File: src/rtl/if_id_stage.sv
// ============================================================================
//  Module   : if_id_stage
//  Purpose  : PC register and IF/ID pipeline register with stall, flush and
//             branch redirect. Optional stall counter: IF_STALL_COUNTER_EN.
//  Revision : 1.0
// ============================================================================
`default_nettype none

module if_id_stage #(
    parameter logic [31:0] RESET_PC = 32'h0000_0000
) (
    input  logic        clk,
    input  logic        rst_n,
    input  logic [31:0] imem_rdata,
    input  logic        pc_write,
    input  logic        ifid_write,
    input  logic        branch_taken,
    input  logic [31:0] branch_target,
    output logic [31:0] imem_addr,
    output logic [31:0] ifid_instr,
    output logic [31:0] ifid_pc4,
    output logic        ifid_valid,
    output logic [7:0]  ifid_rs,
    output logic [7:0]  ifid_rt,
    output logic [15:0] stall_count
);

    localparam logic [31:0] c_pc_step = 32'd4;

    logic [31:0] pc_q, pc_d;
    logic [31:0] instr_q, instr_d;
    logic [31:0] pc4_q, pc4_d;
    logic        valid_q, valid_d;
    logic [31:0] pc_plus4;
    logic        unused_tgt_bits;

    assign pc_plus4        = pc_q + c_pc_step;
    assign unused_tgt_bits = ^branch_target[1:0];

    // Stall (ifid_write=0) wins over flush; pc_write=0 drops any redirect.
    always_comb begin
        pc_d    = pc_q;
        instr_d = instr_q;
        pc4_d   = pc4_q;
        valid_d = valid_q;
        if (pc_write) begin
            pc_d = branch_taken ? {branch_target[31:2], 2'b00} : pc_plus4;
        end
        if (ifid_write) begin
            if (branch_taken) begin
                instr_d = 32'h0000_0000;
                pc4_d   = 32'h0000_0000;
                valid_d = 1'b0;
            end else begin
                instr_d = imem_rdata;
                pc4_d   = pc_plus4;
                valid_d = 1'b1;
            end
        end
    end

    always_ff @(posedge clk or negedge rst_n) begin
        if (!rst_n) begin
            pc_q    <= RESET_PC;
            instr_q <= 32'h0000_0000;
            pc4_q   <= 32'h0000_0000;
            valid_q <= 1'b0;
        end else begin
            pc_q    <= pc_d;
            instr_q <= instr_d;
            pc4_q   <= pc4_d;
            valid_q <= valid_d;
        end
    end

    assign imem_addr  = pc_q;
    assign ifid_instr = instr_q;
    assign ifid_pc4   = pc4_q;
    assign ifid_valid = valid_q;
    assign ifid_rs    = valid_q ? {3'b000, instr_q[25:21]} : 8'h00;
    assign ifid_rt    = valid_q ? {3'b000, instr_q[20:16]} : 8'h00;

`ifdef IF_STALL_COUNTER_EN
    logic [15:0] stall_cnt_q, stall_cnt_d;

    always_comb begin
        stall_cnt_d = stall_cnt_q;
        if (!ifid_write && (stall_cnt_q != 16'hFFFF)) begin
            stall_cnt_d = stall_cnt_q + 16'd1;
        end
    end

    always_ff @(posedge clk or negedge rst_n) begin
        if (!rst_n) begin
            stall_cnt_q <= 16'h0000;
        end else begin
            stall_cnt_q <= stall_cnt_d;
        end
    end

    assign stall_count = stall_cnt_q;
`else
    assign stall_count = 16'h0000;
`endif

endmodule

`default_nettype wire

File: config.mk
export PLATFORM = asap7
export DESIGN_NAME = if_id_stage
export DESIGN_NICKNAME = d
export VERILOG_FILES = /design/src/rtl/if_id_stage.sv
export SDC_FILE = /design/constraint.sdc
export NUM_CORES = 1
export LEC_CHECK = 0
export BUFFER_PORTS_ARGS = -buffer_cell BUFx2_ASAP7_75t_R
export CAP_MARGIN = 20
export CORE_UTILIZATION = 56
export CORNER = WC
export CTS_CLUSTER_SIZE = 40
export DETAILED_ROUTE_END_ITERATION = 16
export PLACE_DENSITY = 0.84
export SLEW_MARGIN = 40
export SYNTH_ARGS = -nofsm -noshare
export SYNTH_HDL_FRONTEND = slang
export SYNTH_SLANG_ARGS = --single-unit
export TNS_END_PERCENT = 5
File: constraint.sdc
# times in ps, capacitances in fF
create_clock -name clk -period 1550 [get_ports clk]
set_clock_uncertainty 5 [all_clocks]
set_input_delay 310 -clock clk [delete_from_list [all_inputs] [get_ports clk]]
set_output_delay 310 -clock clk [all_outputs]
set_load 10 [all_outputs]
==> Word-level counts from Yosys, hierarchy flattened <==
Index checks and enable logic that the tools add are counted.
{ "totals": {"ff_bits": 97, "input_bits": 69, "out_inout_bits": 129} }
{ "op_classes": {"addsub": 1, "n_mux": 6} }
{ "ops": {"columns": ["op", "count"], "rows": [
  ["$mux 32", 3],
  ["$add 32x3->32 const B", 1],
  ["$mux 5", 2],
  ["$mux 1", 1]
]} }

==> Longest topological paths before layout <==
Gate-level depths: netlist (run 1).
{ "depth": {"ltp_word": 2, "ltp_mapped": 9, "ltp_nobuf": 5} }

==> Least setup slack after synthesis (run 1) <==
No wires, ideal clock.
{ "synth_path": {"path_type": "reg2out", "start": "reg pc4_q[1], in the netlist ifid_pc4[1]", "end": "out ifid_pc4[1]", "arrival_ps": 265.6, "required_time_ps": 1235.0, "path_slack_ps": 969.4, "stages_incl_launch_ff": 3, "n_path_buf": 1, "path_cell_list": "DFFASRHQNx1 INVx1 BUFx2"} }
{ "synth_rtl": {"columns": ["element", "line_no", "text"], "rows": [
  ["start: declaration", "32", "logic [31:0] pc4_q, pc4_d;"],
  ["start signal: assignment", "71", "pc4_q <= pc4_d;"],
  ["end: declaration", "21", "output logic [31:0] ifid_pc4,"]
]} }
No word-level cell between the ends.

==> Final worst setup path (run 1) <==
{ "layout_path": {"start": "in branch_taken", "end": "reg pc_q[14], in the netlist imem_addr[14]"} }
{ "layout_between": {"elab_chain_cells": 1} }
{ "layout_lines": {"columns": ["element", "line_no", "text"], "rows": [
  ["start: declaration", "17", "input logic branch_taken,"],
  ["$mux 32", "47", "pc_d = branch_taken ? {branch_target[31:2], 2'b00} : pc_plus4;"],
  ["end signal: assignment", "69", "pc_q <= pc_d;"],
  ["end: declaration", "30", "logic [31:0] pc_q, pc_d;"]
]} }
No other way between the ends.
A chain may end at the register's enable or synchronous reset.

==> flow_results.xml, run 1 <==
<?xml version="1.0" encoding="UTF-8"?>
<metrics>
  <group name="timing">
    <metric name="drv_slew" unit="">0</metric>
    <metric name="fin_crit_sh" unit="%">45.2</metric>
    <metric name="worstMarginPinSlew" unit="ps">183</metric>
    <metric name="final-hold-violation-count" unit="">0</metric>
    <metric name="postLayoutSetupSlackWorst" unit="ps">850</metric>
    <metric name="setup-violations-final" unit="">0</metric>
    <metric name="maxSlewHeadroom" unit="%">42.8</metric>
    <metric name="timing.setup.tns" unit="ps">0</metric>
    <metric name="max_freq" unit="GHz">1.43</metric>
    <metric name="unrepaired_setup_endpoints_after_global_routing" unit="">no</metric>
    <metric name="minimum_period_implied_by_the_final_worst_setup_slack" unit="ps">700</metric>
  </group>
  <group name="logic_synthesis">
    <metric name="count_of_yosys_warnings_during_synthesis" unit="">1</metric>
    <metric name="synthesis.instances" unit="">581</metric>
    <metric name="yosysTopAreaCell" unit="">DFFASRHQNx1_ASAP7_75t_R</metric>
    <metric name="ys_seq_elements" unit="">94</metric>
    <metric name="yosys_most_used_dff" unit="">DFFASRHQNx1_ASAP7_75t_R</metric>
    <metric name="ys_top_cells_by_count" unit="">INVx1_ASAP7_75t_R, DFFASRHQNx1_ASAP7_75t_R, AO21x1_ASAP7_75t_R, BUFx2_ASAP7_75t_R, AND3x1_ASAP7_75t_R</metric>
    <metric name="synth_area_leaders" unit="">DFFASRHQNx1_ASAP7_75t_R, AO21x1_ASAP7_75t_R, BUFx2_ASAP7_75t_R</metric>
    <metric name="post-synth-top-area-fraction" unit="%">46.4</metric>
    <metric name="postSynth.asyncResetShare" unit="%">100</metric>
    <metric name="syn_area" unit="um2">76.8</metric>
    <metric name="yosys.cell_count.top_type" unit="">INVx1_ASAP7_75t_R</metric>
    <metric name="synth.avg_cell_area" unit="um2">0.132</metric>
    <metric name="synth_sequential_area_ratio" unit="%">46.4</metric>
    <metric name="netlist-cell-type-count" unit="">31</metric>
  </group>
  <group name="drt">
    <metric name="post-route-drc-count" unit="">0</metric>
    <metric name="detailedRoute.firstPassIterationCount" unit="">6</metric>
    <metric name="avgViaCountPerCell" unit="">6.92</metric>
    <metric name="routed_wire_length_per_instance" unit="um">1.99</metric>
    <metric name="detail_route.wirelength" unit="um">1800</metric>
    <metric name="route.vias.total" unit="">6266</metric>
    <metric name="drtIter0Drc" unit="">161</metric>
    <metric name="antenna_left" unit="">0</metric>
  </group>
  <group name="finish">
    <metric name="postLayoutCellArea" unit="um2">94.4</metric>
    <metric name="final_core_utilization" unit="%">69.7</metric>
    <metric name="layout-area-overhead-vs-synth" unit="%">23.0</metric>
    <metric name="post_route_insts_no_fill" unit="">906</metric>
    <metric name="drive_above_1_share" unit="%">29.6</metric>
    <metric name="num-nets-final" unit="">884</metric>
    <metric name="diodes" unit="">0</metric>
  </group>
  <group name="setup_path">
    <metric name="cp.required" unit="ps">1603</metric>
    <metric name="crit_path_start_kind" unit="">input port</metric>
    <metric name="crit_path_max_fanout" unit="">44</metric>
    <metric name="end_kind" unit="">flop</metric>
    <metric name="critPathArrivalTime" unit="ps">754</metric>
    <metric name="timing_worst_setup_path_type" unit="">input port to flop</metric>
  </group>
  <group name="cts">
    <metric name="cts.root.buffer_cell" unit="">BUFx4_ASAP7_75t_R</metric>
    <metric name="cts-root-to-sink-buffers" unit="">2</metric>
    <metric name="cts_setup_buffers" unit="">0</metric>
    <metric name="clk_pin_slew" unit="ps">40</metric>
    <metric name="number_of_buffers_inserted_during_clock_tree_synthesis" unit="">9</metric>
    <metric name="clock_latency_reported_for_the_late_side_of_the_worst_skew_pair" unit="ps">95</metric>
    <metric name="cts-hold-fix-buffers" unit="">0</metric>
    <metric name="cts.sink_count" unit="">94</metric>
    <metric name="tritoncts_clock_tree" unit="">done</metric>
    <metric name="h-tree-depth" unit="">3</metric>
    <metric name="cts.repair.resized" unit="">0</metric>
  </group>
  <group name="run_status">
    <metric name="status" unit="">complete, no violations</metric>
  </group>
  <group name="grt">
    <metric name="grt_pass1_vias" unit="">5805</metric>
    <metric name="gr-usage-all-layers" unit="%">11.6</metric>
    <metric name="grt_start_max_net_pins" unit="">46</metric>
    <metric name="grt_remaining_overflow" unit="">0</metric>
    <metric name="first_pass_grt_wire_length" unit="um">2870</metric>
  </group>
  <group name="job">
    <metric name="drv_cap" unit="">0</metric>
  </group>
  <group name="floorplanning">
    <metric name="core" unit="um2">135</metric>
    <metric name="start_util" unit="%">56.7</metric>
    <metric name="floorplan.die.width" unit="um">13.7</metric>
    <metric name="floorplan.io_pins" unit="">198</metric>
    <metric name="die-height" unit="um">13.7</metric>
    <metric name="placementRows" unit="">43</metric>
    <metric name="floorplan_die_area" unit="um2">188</metric>
  </group>
  <group name="worst_hold_path">
    <metric name="timing.hold.worst.class" unit="">flop to flop</metric>
  </group>
  <group name="place">
    <metric name="placed_cells_incl_taps" unit="">890</metric>
    <metric name="post-place-ws" unit="ps">751</metric>
    <metric name="gp_congestion" unit="">0.556</metric>
    <metric name="buffer_ports.inserted" unit="">171</metric>
    <metric name="place.detailed.hpwl" unit="um">1350</metric>
    <metric name="postPlaceCellArea" unit="um2">92.6</metric>
  </group>
  <group name="power_and_ir_drop">
    <metric name="power.leakage" unit="nW">864</metric>
    <metric name="ir_worst_vdd" unit="uV">728</metric>
    <metric name="power.density_cell_area" unit="nW/um2">1620</metric>
  </group>
</metrics>
-- sequential cells by signal, summed over array words and instances, names as in the netlist --
register / flops
ifid_instr: 32
imem_addr: 30
ifid_valid: 1
ifid_pc4: 31
-- logic make-up (layout without fill, tap and decap cells) --
group	after synthesis	after routing	share of synthesized area, %
AOI/OAI and AO/OA	141	141	19.5
xor gates and xnor gates	5	5	1.04
buffers and inverters	177	300	13.4
DFF	94	94	46.4
other	2	118	0.114
and+or+nand+nor	162	162	19.6
-- metrics by stage --
step / hold slack, ps / power (mW)
global route: 83.2 / 0.157
detailed placement: 79.6 / 0.120
floorplan: 74.6 / 0.108
global placement: 78.3 / 0.119
CTS: 78.9 / 0.153
finish: 78.2 / 0.153
-- cells in the final DEF, fill, tap and decap left out, types with 2 or more instances in the layout --
master                   synthesis  final
OR4x1_ASAP7_75t_R               17     17
NOR3x1_ASAP7_75t_R               4      4
AOI22x1_ASAP7_75t_R              8      8
OAI22x1_ASAP7_75t_R              3      3
AND3x1_ASAP7_75t_R              48     48
NOR2x1_ASAP7_75t_R              16     16
BUFx3_ASAP7_75t_R                1      7
AO221x1_ASAP7_75t_R              3      3
OR3x1_ASAP7_75t_R               20     20
TIELOx1_ASAP7_75t_R              1     24
NAND2x1_ASAP7_75t_R             24     24
AO22x1_ASAP7_75t_R               9      9
DFFASRHQNx1_ASAP7_75t_R         94     94
OAI21x1_ASAP7_75t_R             10     10
OR5x1_ASAP7_75t_R                5      5
BUFx8_ASAP7_75t_R                0      3
OR2x2_ASAP7_75t_R                9      9
AO32x1_ASAP7_75t_R              13     13
BUFx4_ASAP7_75t_R                0      9
OA211x2_ASAP7_75t_R              3      3
INVx3_ASAP7_75t_R                0      3
AO21x1_ASAP7_75t_R              72     72
XNOR2x2_ASAP7_75t_R              4      4
AND4x1_ASAP7_75t_R               8      8
OA21x2_ASAP7_75t_R               8      8
INVx1_ASAP7_75t_R              100     98
BUFx6f_ASAP7_75t_R               4      2
BUFx2_ASAP7_75t_R               72    173
AND2x2_ASAP7_75t_R              10     10
AOI21x1_ASAP7_75t_R              6      6
OA22x2_ASAP7_75t_R               6      6
TIEHIx1_ASAP7_75t_R              1     94
-- worst max-delay path, cell delays in order --
cell,delay [ps]
BUFx3_ASAP7_75t_R,73
INVx3_ASAP7_75t_R,110
BUFx2_ASAP7_75t_R,85
BUFx6f_ASAP7_75t_R,48
BUFx6f_ASAP7_75t_R,38
NAND2x1_ASAP7_75t_R,26
OAI21x1_ASAP7_75t_R,22
AOI22x1_ASAP7_75t_R,27
-- worst paths after layout --
| kind | start | to | slack, ps | depth (start not counted) |
|---|---|---|---|---|
| max | branch_taken | imem_addr[14] | 850 | 8 |
| min | ifid_pc4[18] | ifid_pc4[18] | 78 | 1 |
| max reg2reg | imem_addr[2] | imem_addr[24] | 975 | 7 |
| min reg2reg | ifid_pc4[18] | ifid_pc4[18] | 78 | 1 |
| max in group asynchronous | rst_n | imem_addr[9] | 1194 | 2 |
| min in group asynchronous | rst_n | ifid_instr[10] | 204 | 1 |
-- power by group --
group | internal, mW | switching [mW] | total, mW | leakage, nW
Combinational | 0.0179 | 0.0451 | 0.0635 | 623
Sequential | 0.0494 | 0.00564 | 0.0552 | 209
Clock | 0.0163 | 0.0178 | 0.0341 | 32.1
Total | 0.0835 | 0.0685 | 0.153 | 864
-- cell type report --
class | count | area, um2
Sequential cell | 94 | 35.6
Timing Repair Buffer | 184 | 14.1
Clock buffer | 14 | 1.72
Fill cell | 699 | 41.0
Tap cell | 86 | 2.51
Tie cell | 118 | 5.16
Multi-Input combinational cell | 308 | 30.8
Clock inverter | 2 | 0.146
Inverter | 100 | 4.42
-- routing by layer --
layer | track usage, % | vias up | wire, um
M1 | - | 2257 | -
M2 | 26.3 | 3321 | 614
M3 | 22.9 | 577 | 869
M4 | 3.52 | 109 | 228
M5 | 4.43 | 2 | 88
M6 | 0 | 0 | 0
M7 | 0 | - | 0
(Power assumes the default switching activity.)
==> inputs of run 2 (changes only) <==
CORE_UTILIZATION = 47   (was 56)
PLACE_DENSITY = 0.75   (was 0.84)
clock period = 580 ps   (was 1550 ps; I/O delays follow)
==> run 2 against run 1 <==
Clock-buffer cell count is the same. Die area grew 16%. Non-clock buffer count grew 11. Register-to-register slack lost 930 ps. Routed wire length grew 4.7%. Critical endpoint is now ifid_pc4[29].
==> flow_results.xml, run 2 (synthesized netlist as in run 1, its figures left out) <==
<?xml version="1.0" encoding="UTF-8"?>
<metrics>
  <group name="power_and_ir_drop">
    <metric name="pwr-share-clk" unit="%">21.9</metric>
    <metric name="power.density_cell_area" unit="nW/um2">4260</metric>
    <metric name="finalPower" unit="uW">408</metric>
    <metric name="power_switching_share" unit="%">45.1</metric>
    <metric name="total_switching_power" unit="uW">184</metric>
    <metric name="ir_worst_vdd" unit="uV">1120</metric>
    <metric name="internal-power" unit="uW">223</metric>
    <metric name="power_frac_comb" unit="%">42.7</metric>
    <metric name="power.leakage" unit="nW">884</metric>
    <metric name="seq_power_share" unit="%">35.4</metric>
  </group>
  <group name="drt">
    <metric name="avgViaCountPerCell" unit="">6.82</metric>
    <metric name="routed_wire_length_per_instance" unit="um">2.04</metric>
    <metric name="detail_route.wirelength" unit="um">1890</metric>
    <metric name="post-route-drc-count" unit="">0</metric>
    <metric name="antenna_left" unit="">0</metric>
    <metric name="route.vias.total" unit="">6313</metric>
    <metric name="detailedRoute.firstPassIterationCount" unit="">4</metric>
    <metric name="drtIter0Drc" unit="">125</metric>
  </group>
  <group name="floorplanning">
    <metric name="floorplan_die_area" unit="um2">219</metric>
    <metric name="die-height" unit="um">14.8</metric>
    <metric name="floorplan.die.width" unit="um">14.8</metric>
    <metric name="start_util" unit="%">47.5</metric>
    <metric name="floorplan.io_pins" unit="">198</metric>
    <metric name="core" unit="um2">162</metric>
    <metric name="placementRows" unit="">47</metric>
  </group>
  <group name="finish">
    <metric name="leading_cell_type_in_the_layout_fill_and_taps_excluded" unit="">BUFx2_ASAP7_75t_R</metric>
    <metric name="num-nets-final" unit="">895</metric>
    <metric name="drive_above_1_share" unit="%">30.7</metric>
    <metric name="post_route_insts_no_fill" unit="">925</metric>
    <metric name="diodes" unit="">0</metric>
    <metric name="final_cell_mix" unit="">BUFx2_ASAP7_75t_R, INVx1_ASAP7_75t_R, DFFASRHQNx1_ASAP7_75t_R, TIEHIx1_ASAP7_75t_R, AO21x1_ASAP7_75t_R</metric>
    <metric name="largest_register_ffs" unit="">32</metric>
    <metric name="postLayoutCellArea" unit="um2">95.9</metric>
    <metric name="layout-area-overhead-vs-synth" unit="%">24.8</metric>
  </group>
  <group name="cts">
    <metric name="cts-root-to-sink-buffers" unit="">2</metric>
    <metric name="cts_setup_buffers" unit="">0</metric>
    <metric name="cts-hold-fix-buffers" unit="">0</metric>
    <metric name="cts.sink_count" unit="">94</metric>
    <metric name="clk_pin_slew" unit="ps">37</metric>
    <metric name="tritoncts_clock_tree" unit="">done</metric>
    <metric name="h-tree-depth" unit="">3</metric>
    <metric name="number_of_buffers_inserted_during_clock_tree_synthesis" unit="">9</metric>
    <metric name="cts.root.buffer_cell" unit="">BUFx4_ASAP7_75t_R</metric>
    <metric name="cts.repair.resized" unit="">0</metric>
    <metric name="clock_latency_reported_for_the_late_side_of_the_worst_skew_pair" unit="ps">95</metric>
  </group>
  <group name="timing">
    <metric name="fin_crit_sh" unit="%">91.5</metric>
    <metric name="drv_slew" unit="">0</metric>
    <metric name="setup-violations-final" unit="">0</metric>
    <metric name="final-hold-violation-count" unit="">0</metric>
    <metric name="worst_hold_margin" unit="ps">11.8</metric>
    <metric name="unrepaired_setup_endpoints_after_global_routing" unit="">no</metric>
    <metric name="maxSlewHeadroom" unit="%">43.6</metric>
    <metric name="max_freq" unit="GHz">1.89</metric>
    <metric name="timing.setup.tns" unit="ps">0</metric>
    <metric name="minimum_period_implied_by_the_final_worst_setup_slack" unit="ps">531</metric>
    <metric name="worstMarginPinSlew" unit="ps">181</metric>
  </group>
  <group name="setup_path">
    <metric name="timing_worst_setup_path_type" unit="">flop to flop</metric>
    <metric name="critPathArrivalTime" unit="ps">596</metric>
    <metric name="critPathLaunch" unit="">imem_addr[4]</metric>
    <metric name="cp.required" unit="ps">645</metric>
    <metric name="end_kind" unit="">flop</metric>
    <metric name="crit_path_start_kind" unit="">flop</metric>
    <metric name="worstRegToRegCells" unit="">6</metric>
    <metric name="regToRegSetupSlack" unit="ps">49</metric>
    <metric name="critical-path-slowest-cell" unit="">DFFASRHQNx1_ASAP7_75t_R</metric>
    <metric name="worstReg2RegEnd" unit="">ifid_pc4[29]</metric>
    <metric name="r2r-start" unit="">imem_addr[4]</metric>
    <metric name="crit_chain" unit="">OR5x1, BUFx2, OR4x1, NOR3x1, OA211x2, AO21x1</metric>
    <metric name="cp.buffers_inverters" unit="">1</metric>
    <metric name="crit_family" unit="">simple AND/OR/NAND/NOR gates</metric>
    <metric name="cp_slowest_stage_delay" unit="ps">119</metric>
    <metric name="crit_path_max_fanout" unit="">14</metric>
  </group>
  <group name="job">
    <metric name="drv_cap" unit="">0</metric>
  </group>
  <group name="grt">
    <metric name="gr-usage-all-layers" unit="%">10.5</metric>
    <metric name="grt_pass1_vias" unit="">5790</metric>
    <metric name="grt_remaining_overflow" unit="">0</metric>
    <metric name="first_pass_grt_wire_length" unit="um">2890</metric>
    <metric name="grt_start_max_net_pins" unit="">49</metric>
  </group>
  <group name="place">
    <metric name="place.detailed.hpwl" unit="um">1420</metric>
    <metric name="postPlaceCellArea" unit="um2">93.5</metric>
    <metric name="placed_cells_incl_taps" unit="">905</metric>
    <metric name="buffer_ports.inserted" unit="">171</metric>
    <metric name="gp_congestion" unit="">0.576</metric>
  </group>
  <group name="worst_hold_path">
    <metric name="timing.hold.worst.class" unit="">input port to async pin</metric>
  </group>
  <group name="run_status">
    <metric name="status" unit="">complete, no violations</metric>
  </group>
</metrics>
==> run 2: changes by cell type in the layout (fill, tap and decap cells not counted) <==
cell,previous run,this run
BUFx10_ASAP7_75t_R,1,2
BUFx3_ASAP7_75t_R,7,5
BUFx8_ASAP7_75t_R,3,1
BUFx2_ASAP7_75t_R,173,182
BUFx12f_ASAP7_75t_R,1,2
BUFx6f_ASAP7_75t_R,2,6
INVx2_ASAP7_75t_R,1,2
INVx1_ASAP7_75t_R,98,97
==> run 2: power by group through the flow <==
stage / registers (mW) / logic, mW / clock network (mW)
after global placement: 0.148 / 0.170 / 0
after global routing: 0.146 / 0.180 / 0.0951
after floorplan: 0.146 / 0.141 / 0
after detailed placement: 0.149 / 0.173 / 0
final: 0.145 / 0.174 / 0.0893
after CTS: 0.145 / 0.173 / 0.0908
==> run 2: routing by layer <==
| layer | GRT usage, % | routed length [um] | part of all wire (%) |
|---|---|---|---|
| M6 | 0 | 0 | 0 |
| M5 | 3.54 | 92 | 4.9 |
| M3 | 20.2 | 881 | 47 |
| M4 | 3.62 | 272 | 14 |
| M7 | 0 | 0 | 0 |
| M2 | 24.3 | 638 | 34 |
==> run 2: worst max path at each step <==
stage,slack [ps],depth (start not counted),endpoint
floorplan,74,9,ifid_pc4[26]
global placement,56,6,ifid_pc4[29]
detailed placement,54,6,ifid_pc4[29]
CTS,53,6,ifid_pc4[29]
global route,40,6,ifid_pc4[29]
finish,49,6,ifid_pc4[29]
==> run 2: through the flow <==
step                utilization (%)  setup WS, ps
floorplan                         -          73.6
global placement               57.2          56.2
detailed placement             57.8          54.4
CTS                            58.9          52.8
global route                   59.3          39.5
finish                         59.3          49.5
==> run 2: layout make-up <==
class,instances,area [um2]
clock inverter,2,0.146
inverter,100,4.43
multi-input combinational,308,30.8
clock buffer,14,1.65
sequential,94,35.6
fill,906,65.9
timing repair buffer,195,15.3
tie,118,5.16
tap,94,2.74
==> run 2: worst register-to-register path, stage delays in order (launching register included) <==
cell and delay [ps]:
DFFASRHQNx1_ASAP7_75t_R 119, OR5x1_ASAP7_75t_R 97, BUFx2_ASAP7_75t_R 71, OR4x1_ASAP7_75t_R 96, NOR3x1_ASAP7_75t_R 45, OA211x2_ASAP7_75t_R 51
AO21x1_ASAP7_75t_R 24
==> inputs of run 3 (changes only) <==
RECOVER_POWER = 25   (was unset)
==> run 3 against run 2 <==
Maximum frequency up 0.26%. Sequential power barely moved. Sequential cell count unchanged. Non-clock buffer count is the same. Combinational power about the same. Via count is 0.48% higher. Sequential share of layout area increased by 0.19 points. Critical path depth stayed put. Worst setup slack gained 1.4 ps. Global-route usage is the same. Final area is 0.52% lower.
==> flow_results.xml, run 3 (synthesized netlist as in run 1, its figures left out) <==
<?xml version="1.0" encoding="UTF-8"?>
<metrics>
  <group name="run_status">
    <metric name="status" unit="">complete, no violations</metric>
  </group>
  <group name="setup_path">
    <metric name="worstRegToRegCells" unit="">6</metric>
    <metric name="end_kind" unit="">flop</metric>
    <metric name="cp.buffers_inverters" unit="">1</metric>
    <metric name="cp_slowest_stage_delay" unit="ps">118</metric>
    <metric name="crit_path_start_kind" unit="">flop</metric>
    <metric name="crit_family" unit="">simple AND/OR/NAND/NOR gates</metric>
    <metric name="critical-path-slowest-cell" unit="">DFFASRHQNx1_ASAP7_75t_R</metric>
    <metric name="cp.required" unit="ps">645</metric>
    <metric name="timing_worst_setup_path_type" unit="">flop to flop</metric>
    <metric name="critical_path_depth" unit="">6</metric>
    <metric name="crit_chain" unit="">OR5x1, BUFx2, OR4x1, NOR3x1, OA211x2, AO21x1</metric>
    <metric name="critPathArrivalTime" unit="ps">594</metric>
    <metric name="crit_path_max_fanout" unit="">14</metric>
  </group>
  <group name="cts">
    <metric name="clock_latency_reported_for_the_late_side_of_the_worst_skew_pair" unit="ps">96</metric>
    <metric name="number_of_buffers_inserted_during_clock_tree_synthesis" unit="">9</metric>
    <metric name="cts.root.buffer_cell" unit="">BUFx4_ASAP7_75t_R</metric>
    <metric name="cts.repair.resized" unit="">0</metric>
    <metric name="cts_setup_buffers" unit="">0</metric>
    <metric name="clk_pin_slew" unit="ps">38</metric>
    <metric name="cts.sink_count" unit="">94</metric>
    <metric name="cts-root-to-sink-buffers" unit="">2</metric>
    <metric name="cts-hold-fix-buffers" unit="">0</metric>
    <metric name="tritoncts_clock_tree" unit="">done</metric>
    <metric name="h-tree-depth" unit="">3</metric>
  </group>
  <group name="grt">
    <metric name="grt_start_max_net_pins" unit="">49</metric>
    <metric name="first_pass_grt_wire_length" unit="um">2890</metric>
    <metric name="gr-usage-all-layers" unit="%">10.5</metric>
    <metric name="grt_pass1_vias" unit="">5790</metric>
    <metric name="grt_remaining_overflow" unit="">0</metric>
  </group>
  <group name="floorplanning">
    <metric name="floorplan_die_area" unit="um2">219</metric>
    <metric name="floorplan.die.width" unit="um">14.8</metric>
    <metric name="floorplan.io_pins" unit="">198</metric>
    <metric name="placementRows" unit="">47</metric>
    <metric name="die-height" unit="um">14.8</metric>
    <metric name="start_util" unit="%">47.5</metric>
    <metric name="core" unit="um2">162</metric>
  </group>
  <group name="timing">
    <metric name="minimum_period_implied_by_the_final_worst_setup_slack" unit="ps">529</metric>
    <metric name="drv_slew" unit="">0</metric>
    <metric name="timing.setup.tns" unit="ps">0</metric>
    <metric name="setup-violations-final" unit="">0</metric>
    <metric name="max_freq" unit="GHz">1.89</metric>
    <metric name="fin_crit_sh" unit="%">91.2</metric>
    <metric name="maxSlewHeadroom" unit="%">20.8</metric>
    <metric name="worstMarginPinSlew" unit="ps">253</metric>
    <metric name="postLayoutSetupSlackWorst" unit="ps">50.9</metric>
    <metric name="final-hold-violation-count" unit="">0</metric>
    <metric name="unrepaired_setup_endpoints_after_global_routing" unit="">no</metric>
  </group>
  <group name="place">
    <metric name="post-place-ws" unit="ps">54.4</metric>
    <metric name="gp_congestion" unit="">0.576</metric>
    <metric name="buffer_ports.inserted" unit="">171</metric>
    <metric name="place.detailed.hpwl" unit="um">1420</metric>
  </group>
  <group name="power_and_ir_drop">
    <metric name="ir_worst_vdd" unit="uV">1110</metric>
    <metric name="power.density_cell_area" unit="nW/um2">4280</metric>
    <metric name="finalPower" unit="uW">408</metric>
    <metric name="power.leakage" unit="nW">872</metric>
  </group>
  <group name="job">
    <metric name="drv_cap" unit="">0</metric>
  </group>
  <group name="drt">
    <metric name="route.vias.total" unit="">6343</metric>
    <metric name="detail_route.wirelength" unit="um">1890</metric>
    <metric name="drtIter0Drc" unit="">120</metric>
    <metric name="drt-m2-wl" unit="um">643</metric>
    <metric name="avgViaCountPerCell" unit="">6.86</metric>
    <metric name="antenna_left" unit="">0</metric>
    <metric name="routed_wire_length_per_instance" unit="um">2.05</metric>
    <metric name="post-route-drc-count" unit="">0</metric>
    <metric name="dr_wl_m4" unit="um">267</metric>
    <metric name="m3RoutedLength" unit="um">889</metric>
    <metric name="detailedRoute.firstPassIterationCount" unit="">4</metric>
  </group>
  <group name="finish">
    <metric name="largest_register_ffs" unit="">32</metric>
    <metric name="leading_cell_type_in_the_layout_fill_and_taps_excluded" unit="">BUFx2_ASAP7_75t_R</metric>
    <metric name="drive_above_1_share" unit="%">30.7</metric>
    <metric name="num-nets-final" unit="">895</metric>
    <metric name="layout-area-overhead-vs-synth" unit="%">24.2</metric>
    <metric name="final_core_utilization" unit="%">59.0</metric>
    <metric name="diodes" unit="">0</metric>
    <metric name="final_cell_mix" unit="">BUFx2_ASAP7_75t_R, INVx1_ASAP7_75t_R, DFFASRHQNx1_ASAP7_75t_R, TIEHIx1_ASAP7_75t_R, AO21x1_ASAP7_75t_R</metric>
  </group>
  <group name="worst_hold_path">
    <metric name="timing.hold.worst.class" unit="">input port to async pin</metric>
  </group>
</metrics>
[run 3: cell count changes in the layout (fill, tap and decap cells not counted)]
cell	change
BUFx2_ASAP7_75t_R	+4
BUFx12f_ASAP7_75t_R	-2
BUFx4f_ASAP7_75t_R	-1
BUFx6f_ASAP7_75t_R	-1
[run 3: per-layer routing]
layer / vias to the layer above / GRT usage (%)
M1: 2279 / -
M2: 3401 / 24.3
M3: 553 / 20.2
M4: 108 / 3.62
M5: 2 / 3.54
M6: 0 / 0
M7: - / 0
[run 3: metrics by stage]
| step | hold slack, ps | area, um2 | std cells |
|---|---|---|---|
| 6_report | 24.8 | 95.4 | 925 |
| 3_3_place_gp | 78.0 | 92.5 | 900 |
| 2_1_floorplan | 74.6 | 81.9 | 697 |
| 5_1_grt | 19.5 | 95.4 | 925 |
| 3_5_place_dp | 78.7 | 93.5 | 905 |
| 4_1_cts | 7.41 | 95.3 | 921 |
[run 3: cell type report]
class	instances	area (um2)
Sequential cell	94	35.6
Clock inverter	2	0.146
Timing Repair Buffer	195	14.8
Tie cell	118	5.16
Fill cell	908	66.4
Clock buffer	14	1.65
Tap cell	94	2.74
Inverter	100	4.43
Multi-Input combinational cell	308	30.8
[run 3: worst register-to-register path, stage by stage (launching register included)]
cell,delay (ps)
DFFASRHQNx1_ASAP7_75t_R,118
OR5x1_ASAP7_75t_R,97
BUFx2_ASAP7_75t_R,71
OR4x1_ASAP7_75t_R,97
NOR3x1_ASAP7_75t_R,44
OA211x2_ASAP7_75t_R,50
AO21x1_ASAP7_75t_R,24
[run 3: report_power, final]
| group | leakage (nW) | internal [mW] | switching, mW |
|---|---|---|---|
| clock | 30.6 | 0.0414 | 0.0481 |
| sequential | 209 | 0.132 | 0.0126 |
| combinational | 632 | 0.0493 | 0.124 |
[run 3: final timing paths]
| kind | startpoint | to | slack, ps |
|---|---|---|---|
| setup / recovery | imem_addr[4] | ifid_pc4[29] | 51 |
| min in group clk | branch_target[16] | imem_addr[16] | 42 |
| hold / removal | rst_n | ifid_instr[13] | 25 |
| hold reg to reg | ifid_pc4[18] | ifid_pc4[18] | 79 |
| max in group asynchronous | rst_n | ifid_instr[20] | 222 |
| setup reg to reg | imem_addr[4] | ifid_pc4[29] | 51 |
